<file path="config.mk">
export PLATFORM = asap7
export DESIGN_NAME = alu_arbiter
export DESIGN_NICKNAME = d
export VERILOG_FILES = /design/src/rtl/alu_arbiter.sv
export SDC_FILE = /design/constraint.sdc
export NUM_CORES = 1
export LEC_CHECK = 0
export BUFFER_PORTS_ARGS = -buffer_cell BUFx2_ASAP7_75t_R
export CORE_MARGIN = 3
export CORE_UTILIZATION = 52
export CORNER = WC
export DETAILED_ROUTE_END_ITERATION = 7
export PLACE_DENSITY_LB_ADDON = 0.25
export SYNTH_ARGS = -nofsm -noshare
export SYNTH_HDL_FRONTEND = slang
export SYNTH_SLANG_ARGS = --single-unit
</file>
<file path="constraint.sdc">
# times in ps, capacitances in fF
create_clock -name clk -period 1050 [get_ports clk]
set_input_delay 210 -clock clk [delete_from_list [all_inputs] [get_ports clk]]
set_output_delay 210 -clock clk [all_outputs]
set_load 10 [all_outputs]
</file>
<file path="src/rtl/alu_arbiter.sv">
// Round-robin arbiter sharing one ALU and its NZCV flags register between two requesters.
// Optional grant locking is compiled in with ALU_ARB_LOCK_EN.
module alu_arbiter #(
  parameter int WIDTH   = 12,
  parameter int TIMEOUT = 15
) (
  input  logic                  clk,
  input  logic                  rst_n,
  input  logic [1:0]            req_valid,
  input  logic [1:0][3:0]       req_opcode,
  input  logic [1:0][WIDTH-1:0] req_op1,
  input  logic [1:0][WIDTH-1:0] req_op2,
`ifdef ALU_ARB_LOCK_EN
  input  logic [1:0]            lock,
`endif
  output logic [1:0]            req_ready,
  output logic [1:0]            rsp_valid,
  output logic [WIDTH-1:0]      rsp_result,
  output logic                  rsp_err,
  output logic                  alu_start,
  output logic [3:0]            alu_opcode,
  output logic [WIDTH-1:0]      alu_op1,
  output logic [WIDTH-1:0]      alu_op2,
  input  logic [WIDTH-1:0]      alu_result,
  input  logic                  alu_done,
  output logic                  flags_load
);

  typedef enum logic [1:0] {IDLE, ISSUE, WAIT, WB} state_t;

  state_t     state;
  logic       ptr;
  logic       owner;
  logic       grant_id;
  logic       ptr_next;
  logic [8:0] wd_cnt;
  logic       wd_expire;

  // The counter is cleared as alu_start is launched, so expiry lands TIMEOUT+1
  // WAIT cycles later and the error response appears TIMEOUT+2 cycles after start.
  assign wd_expire = (wd_cnt == 9'(TIMEOUT + 1));

  always_comb begin
    grant_id = 1'b0;
    if (req_valid == 2'b11)
      grant_id = ptr;
    else if (req_valid[1])
      grant_id = 1'b1;
  end

`ifdef ALU_ARB_LOCK_EN
  // A held lock keeps the pointer on the owner; dropping req_valid lets the other side win.
  assign ptr_next = lock[owner] ? owner : ~owner;
`else
  assign ptr_next = ~owner;
`endif

  always_ff @(posedge clk or negedge rst_n) begin
    if (!rst_n) begin
      state      <= IDLE;
      ptr        <= 1'b0;
      owner      <= 1'b0;
      wd_cnt     <= '0;
      req_ready  <= '0;
      rsp_valid  <= '0;
      rsp_result <= '0;
      rsp_err    <= 1'b0;
      alu_start  <= 1'b0;
      alu_opcode <= '0;
      alu_op1    <= '0;
      alu_op2    <= '0;
      flags_load <= 1'b0;
    end else begin
      req_ready  <= '0;
      rsp_valid  <= '0;
      alu_start  <= 1'b0;
      flags_load <= 1'b0;
      case (state)
        IDLE: begin
          if (|req_valid) begin
            owner               <= grant_id;
            req_ready[grant_id] <= 1'b1;
            alu_opcode          <= req_opcode[grant_id];
            alu_op1             <= req_op1[grant_id];
            alu_op2             <= req_op2[grant_id];
            rsp_err             <= 1'b0;
            state               <= ISSUE;
          end
        end
        ISSUE: begin
          alu_start <= 1'b1;
          wd_cnt    <= '0;
          state     <= WAIT;
        end
        WAIT: begin
          wd_cnt <= wd_cnt + 9'd1;
          // Completion takes priority over a watchdog expiring in the same cycle.
          if (alu_done) begin
            rsp_result       <= alu_result;
            rsp_err          <= 1'b0;
            rsp_valid[owner] <= 1'b1;
            flags_load       <= 1'b1;
            state            <= WB;
          end else if (wd_expire) begin
            rsp_result       <= '0;
            rsp_err          <= 1'b1;
            rsp_valid[owner] <= 1'b1;
            state            <= WB;
          end
        end
        WB: begin
          ptr   <= ptr_next;
          state <= IDLE;
        end
        default: state <= IDLE;
      endcase
    end
  end

endmodule

</file>
==> tab_implementation.tex, run 1 <==
\begin{tabular}{lr}
\hline
Metric & Value \\
\hline
\multicolumn{2}{l}{\textbf{Outcome}} \\
Run status & finished clean \\
\multicolumn{2}{l}{\textbf{Clocking}} \\
Setup Buffers After CTS & 0 \\
TritonCTS clock tree & done \\
Root Driver & BUFx2\_ASAP7\_75t\_R \\
CTS Hold Buffers Added & 0 \\
Clk slew on worst S/H paths & 58 ps \\
Sink count of the clock tree & 60 \\
Insertion delay to the later sink of the worst-skew pair & just under 100 ps \\
CTS-repair resized insts & 0 \\
Number of buffers created by CTS & 9 \\
Number of levels in the clock H-tree & 3 \\
Buffer levels on the longest clock path & 2 \\
\multicolumn{2}{l}{\textbf{Die}} \\
Die boundary width & 15.4 µm \\
Cell Rows & 34 \\
Die height & 15.4 µm \\
Die Area & 238 µm² \\
Placeable core region & 86.3 µm² \\
Initial Utilization & 53.5\% \\
Number of I/O pins & 120 \\
\multicolumn{2}{l}{\textbf{Global routing}} \\
Combined global-route utilization of all metal layers & 5.95\% \\
Maximum number of pins on one net before global-route repair & 47 \\
Global-route wire length before repair & 1810 µm \\
Total congestion overflow after global routing & 0 \\
Via count of the first global-routing pass & between 3000 and 4000 \\
\multicolumn{2}{l}{\textbf{Timing}} \\
Final Max Tran Viols & 0 \\
Hold Fails Final Rpt & 0 \\
Tightest slew margin relative to the limit & 13.9\% \\
Transition time of the tightest slew-check pin & 275 ps \\
Max Clock Freq & 1.64 GHz \\
Final worst path period need & 609 ps \\
Post-route clock skew & roughly 10 ps \\
Share of the cycle needed by the critical path after routing & 58.0\% \\
Unrepaired setup endpoints after global routing & no \\
Sum of negative setup slack & 0 ps \\
Count of final setup violators & 0 \\
\multicolumn{2}{l}{\textbf{Routing}} \\
Via density per instance & 6.59 \\
Vias after detailed routing & between 3000 and 4000 \\
DRC errors left & 0 \\
Routed length per placed instance & 2.22 µm \\
Remaining number of nets flagged by the antenna check after routing & 0 \\
First-pass detailed-route iteration total & 3 \\
Detailed router's first-iteration violation count & between 90 and 100 \\
WL final & 1200 µm \\
\multicolumn{2}{l}{\textbf{Cells and area}} \\
Final core utilization & 67.6\% \\
Post-route standard cell area excluding fillers & 58.3 µm² \\
Final standard cell count with taps included and fillers excluded & 539 \\
Antenna diode count & 0 \\
Layout-stage area growth over the synthesis result & 26.3\% \\
Fraction of layout instances using a drive strength above 1 & 32.9\% \\
\# nets final & 539 \\
\multicolumn{2}{l}{\textbf{Synthesis}} \\
Register area share after synthesis & 49.3\% \\
Avg Synthesized Cell Area & 0.147 µm² \\
Most common cell in the netlist & DFFASRHQNx1\_ASAP7\_75t\_R \\
Primary flip-flop cell chosen by synthesis mapping & DFFASRHQNx1\_ASAP7\_75t\_R \\
Top area cells in the synthesized netlist & DFFASRHQNx1\_ASAP7\_75t\_R, AOI211x1\_ASAP7\_75t\_R, AOI21x1\_ASAP7\_75t\_R \\
Top-area cell type share of the netlist area & roughly 49\% \\
Dominant cell type by area after synthesis & DFFASRHQNx1\_ASAP7\_75t\_R \\
Area of the mapped netlist & 46.2 µm² \\
Yosys Warn Count & 1 \\
Register bit count reported by yosys & 60 \\
Fraction of synthesis flops using an asynchronous set or reset pin & between 90\% and 100\% \\
Top post-synthesis cells by count & DFFASRHQNx1\_ASAP7\_75t\_R, INVx1\_ASAP7\_75t\_R, BUFx2\_ASAP7\_75t\_R, AND3x1\_ASAP7\_75t\_R \\
Distinct cell type count of the synthesized netlist & 24 \\
Gate count after technology mapping & around 310 \\
\multicolumn{2}{l}{\textbf{Power and ir drop}} \\
Max IR drop VDD & 1660 µV \\
Total power after layout & 0.305 mW \\
Leakage component of the power & around 500 nW \\
Internal Pwr Total & 0.140 mW \\
Fraction of power consumed by combinational cells & 56.1\% \\
Switching component of the power & 0.165 mW \\
Flop pwr share & 32.9\% \\
Net switching share of the total power & 53.9\% \\
Total power density per cell area & 5240 nW/µm² \\
Clock share of power & 11.0\% \\
\multicolumn{2}{l}{\textbf{Placement}} \\
Total instance count after detailed placement & 523 \\
Final weighted congestion in routability-driven placement & 0.518 \\
Final HPWL from detailed placement & 947 µm \\
Port Buf Inserts & $\sim$120 \\
Area after DPL & about 57 µm² \\
\multicolumn{2}{l}{\textbf{Worst setup path}} \\
Max Fanout on Critical Path & 26 \\
Critical path class & in -> reg \\
Startpoint class of the critical path & input port \\
Element type at the critical path end & register \\
Data required time at the worst endpoint & 1109 ps \\
CP Data Arrival Time & about 670 ps \\
\multicolumn{2}{l}{\textbf{Hold path}} \\
Type of the worst min-delay path & reg -> reg \\
\multicolumn{2}{l}{\textbf{Run}} \\
Reported max-cap violation count & 0 \\
\hline
\end{tabular}
==> power groups by stage <==
stage / clock network, mW / registers, mW / logic (mW)
3_5_place_dp: 0 / 0.102 / 0.173
3_3_place_gp: 0 / 0.102 / 0.172
5_1_grt: 0.0361 / 0.102 / 0.179
6_report: 0.0336 / 0.100 / 0.171
2_1_floorplan: 0 / 0.0952 / 0.154
4_1_cts: 0.0340 / 0.101 / 0.173
==> worst max-delay path, stage by stage <==
cell and delay [ps]:
BUFx2_ASAP7_75t_R 28, NAND2x1_ASAP7_75t_R 87, NAND2x1_ASAP7_75t_R 128, BUFx2_ASAP7_75t_R 114
AOI211x1_ASAP7_75t_R 64, AOI21x1_ASAP7_75t_R 28
==> area by class of cell <==
type	count	area [µm²]
clock inverters	7	1.12
repair buffers	122	8.92
inverters	59	2.58
clock buffers	9	0.656
tie cells	60	2.62
multi-input cells	154	17.7
fillers	467	27.9
flip-flops and latches	60	22.7
well taps	68	1.98
==> per-layer routing <==
metal / wire (µm) / GRT usage (%) / part of all wire, % / up-vias
M1: - / - / - / 1309
M2: 412 / 12.1 / 34 / 1903
M7: 0 / 0 / 0 / -
M3: 463 / 9.20 / 39 / 272
M5: 114 / 3.74 / 9.5 / 0
M4: 206 / 4.75 / 17 / 68
M6: 0 / 0 / 0 / 0
==> logic make-up (layout without fill, tap and decap cells) <==
logic type	after synthesis	after routing	share of synthesized area, %
AO/OA/AOI/OAI	93	93	25.8
XOR/XNOR	1	1	0.347
buffers and inverters	99	197	12.4
flip-flops	60	60	49.3
other	1	60	0.0947
AND/OR/NAND/NOR	60	60	12.1
==> through the flow <==
stage	hold WS, ps	worst slack (ps)
CTS	82.6	444
detailed placement	84.5	337
finish	82.0	441
global placement	83.6	349
floorplan	81.1	567
global route	84.4	427
==> state kept, by name (all words and copies together), names as in the netlist <==
name and flops:
alu_opcode 4, ptr 1, req_ready 2, wd_cnt 9, flags_load 1, state 2, alu_start 1, alu_op2 12
owner 1, alu_op1 12, rsp_result 12, rsp_valid 2, rsp_err 1
==> worst paths after layout <==
kind                                              to  slack, ps  cells past startpoint                      start
max                           alu_op2[6]$_DFFE_PN0P_        441                      6               req_valid[0]
min                        alu_opcode[0]$_DFFE_PN0P_         82                      1  alu_opcode[0]$_DFFE_PN0P_
max reg2reg                   alu_op2[6]$_DFFE_PN0P_        464                      5            ptr$_DFFE_PN0P_
min reg2reg                alu_opcode[0]$_DFFE_PN0P_         82                      1  alu_opcode[0]$_DFFE_PN0P_
max in group asynchronous      wd_cnt[3]$_DFFE_PN0P_        736                      2                      rst_n
min in group asynchronous     alu_op1[6]$_DFFE_PN0P_        106                      1                      rst_n
==> cell usage in the layout (no fill, tap or decap), types with 2 or more instances in the layout <==
| cell type | Yosys | layout |
|---|---|---|
| AND2x2_ASAP7_75t_R | 5 | 5 |
| OR4x2_ASAP7_75t_R | 5 | 5 |
| TIEHIx1_ASAP7_75t_R | 1 | 60 |
| DFFASRHQNx1_ASAP7_75t_R | 60 | 60 |
| INVx5_ASAP7_75t_R | 0 | 2 |
| CKINVDCx5p33_ASAP7_75t_R | 0 | 2 |
| INVx1_ASAP7_75t_R | 59 | 59 |
| OR3x1_ASAP7_75t_R | 7 | 7 |
| AOI211x1_ASAP7_75t_R | 24 | 24 |
| AND3x1_ASAP7_75t_R | 29 | 29 |
| NAND2x1_ASAP7_75t_R | 4 | 4 |
| AO32x1_ASAP7_75t_R | 19 | 19 |
| OAI21x1_ASAP7_75t_R | 10 | 10 |
| AO21x1_ASAP7_75t_R | 11 | 11 |
| OA211x2_ASAP7_75t_R | 4 | 4 |
| NOR2x1_ASAP7_75t_R | 3 | 3 |
| AND4x1_ASAP7_75t_R | 4 | 4 |
| BUFx3_ASAP7_75t_R | 5 | 2 |
| AOI21x1_ASAP7_75t_R | 24 | 24 |
| BUFx2_ASAP7_75t_R | 33 | 129 |
(Power assumes the default switching activity.)
==> run 2, diff against run 1 <==
==> constraint.sdc (replaced) <==
# times in ps, capacitances in fF
create_clock -name clk -period 570 [get_ports clk]
set_input_delay 114 -clock clk [delete_from_list [all_inputs] [get_ports clk]]
set_output_delay 114 -clock clk [all_outputs]
set_load 10 [all_outputs]
==> run 2 against run 1 <==
Wire length increased by 1.5%. Non-clock buffer count increased by 7. Critical path depth decreased by 2. Utilization increased by 0.39 points. Worst hold slack got worse by 40 ps. Via count increased by 1.9%. Combinational power increased by 90%. Clock power increased by 110%. Clock skew decreased by 0.70 ps. Critical path type is now reg -> reg. Critical endpoint is now wd_cnt[8]$_DFFE_PN0P_. Largest power group unchanged.
==> tab_implementation.tex, run 2 (synthesis results as in run 1) <==
\begin{tabular}{lr}
\hline
Metric & Value \\
\hline
\multicolumn{2}{l}{\textbf{Outcome}} \\
Run status & finished clean \\
\multicolumn{2}{l}{\textbf{Global routing}} \\
Combined global-route utilization of all metal layers & 6.09\% \\
Global-route wire length before repair & about 1800 µm \\
Total congestion overflow after global routing & 0 \\
Maximum number of pins on one net before global-route repair & 55 \\
Via count of the first global-routing pass & 3223 \\
\multicolumn{2}{l}{\textbf{Routing}} \\
Detailed router's first-iteration violation count & 71 \\
Vias after detailed routing & around 3600 \\
Routed length per placed instance & between 2 and 2.5 µm \\
First-pass detailed-route iteration total & 4 \\
DRC errors left & 0 \\
Remaining number of nets flagged by the antenna check after routing & 0 \\
Wire length on M4 & 190 µm \\
Sum of M3 wire segment lengths after detailed routing & 470 µm \\
Via density per instance & 6.63 \\
Detailed-routing wirelength on M2 & 432 µm \\
WL final & 1220 µm \\
\multicolumn{2}{l}{\textbf{Cells and area}} \\
Post-route standard cell area excluding fillers & between 50 and 60 µm² \\
Commonest non-fill, non-tap cells in the layout & BUFx2\_ASAP7\_75t\_R, DFFASRHQNx1\_ASAP7\_75t\_R, TIEHIx1\_ASAP7\_75t\_R \\
Fill cell count & 454 \\
Antenna diode count & 0 \\
Combined flip-flop and latch cell area & approximately 23 µm² \\
Fraction of layout instances using a drive strength above 1 & about a third \\
\# nets final & 546 \\
Most common library cell in the layout ignoring fill and taps & BUFx2\_ASAP7\_75t\_R \\
Largest registers ranked by flip-flop count & alu\_op1 (12), alu\_op2 (12), rsp\_result (12) \\
Area occupied by multi-input gates & 17.7 µm² \\
Layout-stage area growth over the synthesis result & 27.0\% \\
\multicolumn{2}{l}{\textbf{Timing}} \\
Tightest slew margin relative to the limit & between 10\% and 20\% \\
Max Clock Freq & 2.37 GHz \\
Sum of negative setup slack & 0 ps \\
Final Max Tran Viols & 0 \\
Final worst path period need & $\sim$420 ps \\
Count of final setup violators & 0 \\
Post-route clock skew & 9.40 ps \\
Hold Fails Final Rpt & 0 \\
Unrepaired setup endpoints after global routing & no \\
Share of the cycle needed by the critical path after routing & 74.0\% \\
Transition time of the tightest slew-check pin & 275 ps \\
\multicolumn{2}{l}{\textbf{Worst setup path}} \\
Setup crit end & wd\_cnt[8]\$\_DFFE\_PN0P\_ \\
Critical path class & reg -> reg \\
R2R cell count & 4 \\
CP Data Arrival Time & about 490 ps \\
Slack of the worst reg-to-reg path & 148 ps \\
Capture instance of the worst register-to-register path & wd\_cnt[8]\$\_DFFE\_PN0P\_ \\
Startpoint class of the critical path & register \\
Data required time at the worst endpoint & 640 ps \\
Launching point of the worst reg2reg path & wd\_cnt[0]\$\_DFFE\_PN0P\_ \\
Max Fanout on Critical Path & 10 \\
Critical Path Source & wd\_cnt[0]\$\_DFFE\_PN0P\_ \\
Element type at the critical path end & register \\
\multicolumn{2}{l}{\textbf{Die}} \\
Die height & 15.4 µm \\
Placeable core region & 86.3 µm² \\
Die Area & between 200 and 250 µm² \\
Number of I/O pins & 120 \\
Initial Utilization & 53.5\% \\
Die boundary width & 15.4 µm \\
Cell Rows & 34 \\
\multicolumn{2}{l}{\textbf{Placement}} \\
Final weighted congestion in routability-driven placement & between 0.5 and 0.6 \\
Port Buf Inserts & 119 \\
Final HPWL from detailed placement & 947 µm \\
Area after DPL & 57.1 µm² \\
\multicolumn{2}{l}{\textbf{Clocking}} \\
CTS Hold Buffers Added & 0 \\
CTS-repair resized insts & 0 \\
Number of buffers created by CTS & 9 \\
Setup Buffers After CTS & 0 \\
Buffer levels on the longest clock path & 2 \\
Sink count of the clock tree & 60 \\
Number of levels in the clock H-tree & 3 \\
Clk slew on worst S/H paths & 55 ps \\
Insertion delay to the later sink of the worst-skew pair & 97 ps \\
TritonCTS clock tree & done \\
Root Driver & BUFx2\_ASAP7\_75t\_R \\
\multicolumn{2}{l}{\textbf{Power and ir drop}} \\
Max IR drop VDD & 3650 µV \\
Leakage component of the power & about 510 nW \\
Total power density per cell area & 9780 nW/µm² \\
\multicolumn{2}{l}{\textbf{Hold path}} \\
Type of the worst min-delay path & in -> reg \\
Startpoint of the lowest-slack hold path & alu\_result[10] \\
WHS Path Cells & 2 \\
\multicolumn{2}{l}{\textbf{Run}} \\
Reported max-cap violation count & 0 \\
\hline
\end{tabular}
-- run 2: changes by cell type in the layout (fill, tap and decap cells not counted), sizes merged --
cell,delta
BUF,+9
CKINVDC,-2
-- run 2: routing by layer --
metal  vias up  part of all wire [%]  track usage [%]
M1        1323                     -                -
M2        1918                    36             13.0
M3         303                    39             9.33
M4          75                    16             3.94
M5           0                    10             4.29
M6           0                     0                0
M7           -                     0                0
-- run 2: how the worst min path moves through the flow --
stage | to | slack (ps)
floorplan | alu_op1[0]$_DFFE_PN0P_ | 81
global placement | alu_op1[0]$_DFFE_PN0P_ | 83
detailed placement | alu_op2[8]$_DFFE_PN0P_ | 84
CTS | rsp_result[10]$_DFFE_PN0P_ | 37
global route | rsp_result[3]$_DFFE_PN0P_ | 28
finish | rsp_result[10]$_DFFE_PN0P_ | 42
-- run 2: cell type report --
type                       count  area share, %
multi-input combinational    154           30.1
tie                           60           4.48
sequential                    60           38.8
inverter                      59           4.40
tap                           68           3.38
timing repair buffer         129           16.1
clock inverter                 5          0.870
clock buffer                  11           1.82
-- run 2: critical path: stages, from the launching register on --
cell and delay [ps]:
DFFASRHQNx1_ASAP7_75t_R 144, OR4x2_ASAP7_75t_R 98, OR3x1_ASAP7_75t_R 58, OR5x1_ASAP7_75t_R 80
OAI21x1_ASAP7_75t_R 15
-- run 2: through the flow --
step | setup WS, ps | util (%) | total power [mW] | hold slack, ps | cells
after floorplan | 181 | - | 0.459 | 81.1 | 373
after global placement | 134 | 66.2 | 0.508 | 83.1 | 530
after detailed placement | 129 | 66.2 | 0.510 | 84.0 | 530
after CTS | 148 | 68.0 | 0.578 | 37.2 | 546
after global routing | 137 | 68.0 | 0.594 | 28.0 | 546
final | 148 | 68.0 | 0.574 | 41.8 | 546
-- run 2: report_power, final --
group          switching, mW  leakage, nW  internal, mW
registers             0.0274          141         0.152
clock network         0.0404         25.8        0.0286
logic                  0.235          347        0.0896
==> run 3, diff against run 2 <==
==> constraint.sdc (replaced) <==
# times in ps, capacitances in fF
create_clock -name clk -period 410 [get_ports clk]
set_input_delay 82 -clock clk [delete_from_list [all_inputs] [get_ports clk]]
set_output_delay 82 -clock clk [all_outputs]
set_load 10 [all_outputs]
==> run 3 against run 2 <==
Utilization is 1.8 points higher. Worst hold slack worse by 33 ps. Combinational power is 44% higher. Critical path type unchanged. Largest cell class unchanged. Highest routed layer unchanged.
==> tab_implementation.tex, run 3 (synthesis results as in run 1) <==
\begin{tabular}{lr}
\hline
Metric & Value \\
\hline
\multicolumn{2}{l}{\textbf{Outcome}} \\
Run status & finished clean \\
\multicolumn{2}{l}{\textbf{Worst setup path}} \\
Largest incremental delay on the critical path & between 100 and 150 ps \\
CP Data Arrival Time & 457 ps \\
Standard cell with the maximum stage delay on the critical path & DFFASRHQNx1\_ASAP7\_75t\_R \\
R2R cell count & 5 \\
Slack of the worst reg-to-reg path & about 17 ps \\
Element type at the critical path end & register \\
Capture instance of the worst register-to-register path & alu\_op2[4]\$\_DFFE\_PN0P\_ \\
Max Fanout on Critical Path & 19 \\
Data required time at the worst endpoint & 474 ps \\
Critical path buffer and inverter count & 1 \\
Critical path cell sequence & NAND2x1, BUFx3, AND3x1, AOI211x1, AOI21x1 \\
Startpoint class of the critical path & register \\
Launching point of the worst reg2reg path & ptr\$\_DFFE\_PN0P\_ \\
Top cell family by delay on the critical path & flip-flops \\
Critical path class & reg -> reg \\
\multicolumn{2}{l}{\textbf{Timing}} \\
PnR worst setup slack & 17.3 ps \\
Worst hold slack across all endpoints & slightly above 9 ps \\
Sum of negative setup slack & 0 ps \\
Max Clock Freq & 2.55 GHz \\
Hold Fails Final Rpt & 0 \\
Unrepaired setup endpoints after global routing & no \\
Post-route clock skew & about 10 ps \\
Transition time of the tightest slew-check pin & 167 ps \\
Final Max Tran Viols & 0 \\
Final worst path period need & 393 ps \\
Share of the cycle needed by the critical path after routing & 95.8\% \\
Count of final setup violators & 0 \\
Tightest slew margin relative to the limit & between 40 and 50\% \\
\multicolumn{2}{l}{\textbf{Global routing}} \\
Via count of the first global-routing pass & 3378 \\
Maximum number of pins on one net before global-route repair & 36 \\
Total congestion overflow after global routing & 0 \\
Combined global-route utilization of all metal layers & 6.03\% \\
Global-route wire length before repair & about 1900 µm \\
\multicolumn{2}{l}{\textbf{Clocking}} \\
Number of levels in the clock H-tree & 3 \\
Number of buffers created by CTS & 9 \\
Buffer levels on the longest clock path & 2 \\
Sink count of the clock tree & 60 \\
TritonCTS clock tree & done \\
Root Driver & BUFx2\_ASAP7\_75t\_R \\
Clk slew on worst S/H paths & 56 ps \\
Insertion delay to the later sink of the worst-skew pair & 97 ps \\
\multicolumn{2}{l}{\textbf{Cells and area}} \\
Fraction of layout instances using a drive strength above 1 & 36.0\% \\
Antenna diode count & 0 \\
Largest registers ranked by flip-flop count & alu\_op1 (12), alu\_op2 (12), rsp\_result (12) \\
Final core utilization & 69.8\% \\
Most common library cell in the layout ignoring fill and taps & BUFx2\_ASAP7\_75t\_R \\
\# nets final & 562 \\
Layout-stage area growth over the synthesis result & 30.4\% \\
Commonest non-fill, non-tap cells in the layout & BUFx2\_ASAP7\_75t\_R, DFFASRHQNx1\_ASAP7\_75t\_R, TIEHIx1\_ASAP7\_75t\_R \\
\multicolumn{2}{l}{\textbf{Power and ir drop}} \\
Total power density per cell area & 13400 nW/µm² \\
Max IR drop VDD & slightly above 4000 µV \\
Leakage component of the power & 537 nW \\
\multicolumn{2}{l}{\textbf{Die}} \\
Cell Rows & 34 \\
Initial Utilization & between 50\% and 60\% \\
Placeable core region & approximately 86 µm² \\
Number of I/O pins & 120 \\
Die boundary width & between 15 and 20 µm \\
Die height & 15.4 µm \\
Die Area & 238 µm² \\
\multicolumn{2}{l}{\textbf{Placement}} \\
Final weighted congestion in routability-driven placement & 0.511 \\
Port Buf Inserts & 119 \\
Final HPWL from detailed placement & just under 1000 µm \\
Pre-CTS worst setup slack & 10.4 ps \\
\multicolumn{2}{l}{\textbf{Routing}} \\
DRC errors left & 0 \\
Detailed router's first-iteration violation count & 80 \\
WL final & 1220 µm \\
Vias after detailed routing & 3649 \\
Remaining number of nets flagged by the antenna check after routing & 0 \\
Via density per instance & 6.49 \\
First-pass detailed-route iteration total & 4 \\
Routed length per placed instance & 2.17 µm \\
\multicolumn{2}{l}{\textbf{Hold path}} \\
WHS Path Cells & 2 \\
Startpoint of the lowest-slack hold path & alu\_result[3] \\
End of the worst hold path & rsp\_result[3]\$\_DFFE\_PN0P\_ \\
Type of the worst min-delay path & in -> reg \\
\multicolumn{2}{l}{\textbf{Run}} \\
Reported max-cap violation count & 0 \\
\hline
\end{tabular}
[run 3: cell types whose count changed in the layout (fill, tap and decap cells not counted), sizes merged]
cell	change
INV	-1
BUF	+16
CKINVDC	+1
[run 3: report_power, final]
| group | leakage (nW) | switching [mW] | total, mW | internal, mW |
|---|---|---|---|---|
| Combinational | 372 | 0.335 | 0.467 | 0.132 |
| Clock | 24.6 | 0.0551 | 0.0933 | 0.0382 |
| Sequential | 141 | 0.0328 | 0.244 | 0.211 |
| Total | 537 | 0.423 | 0.804 | 0.381 |
[run 3: layer usage]
| layer | vias to the layer above | global-route usage, % | routed length (µm) |
|---|---|---|---|
| M4 | 67 | 5.14 | 222 |
| M7 | - | 0 | 0 |
| M1 | 1355 | - | - |
| M2 | 1949 | 11.5 | 394 |
| M6 | 0 | 0 | 0 |
| M3 | 278 | 10.2 | 509 |
| M5 | 0 | 3.28 | 93 |
[run 3: worst max-delay path by stage]
stage                     slack, ps                  start                endpoint  cells after the start
after detailed placement         10        ptr$_DFFE_PN0P_  alu_op2[4]$_DFFE_PN0P_                      5
final                            17        ptr$_DFFE_PN0P_  alu_op2[4]$_DFFE_PN0P_                      5
after global placement           17        ptr$_DFFE_PN0P_  alu_op2[7]$_DFFE_PN0P_                      5
after CTS                       0.2        ptr$_DFFE_PN0P_  alu_op2[2]$_DFFE_PN0P_                      5
after global routing              2        ptr$_DFFE_PN0P_  alu_op2[8]$_DFFE_PN0P_                      5
after floorplan                  21  wd_cnt[1]$_DFFE_PN0P_   wd_cnt[5]$_DFFE_PN0P_                      6
[run 3: through the flow]
step	cell area, µm²	total power, mW	std cells
detailed placement	57.9	0.716	539
finish	60.2	0.804	562
CTS	59.7	0.808	556
global placement	57.9	0.711	539
floorplan	48.8	0.637	373
global route	60.2	0.834	562
[run 3: what timing repair did]
item                                    4_1_cts  5_1_grt
hold buffers                                  1        5
gates resized for setup                       0        1
endpoints found under the setup margin        0       30
endpoints found under the hold margin         9        5
setup buffers                                 0        1
[run 3: layout make-up]
class                           count  area, µm²
Fill cell                         475       26.0
Tie cell                           60       2.62
Tap cell                           68       1.98
Multi-Input combinational cell    154       17.7
Inverter                           59       2.58
Clock inverter                      5      0.714
Timing Repair Buffer              145       10.9
Sequential cell                    60       22.7
Clock buffer                       11       1.04
[run 3: worst reg2reg max path, stage by stage (launching register included)]
cell and delay, ps:
DFFASRHQNx1_ASAP7_75t_R 117, NAND2x1_ASAP7_75t_R 68, BUFx3_ASAP7_75t_R 74, AND3x1_ASAP7_75t_R 51
AOI211x1_ASAP7_75t_R 21, AOI21x1_ASAP7_75t_R 30
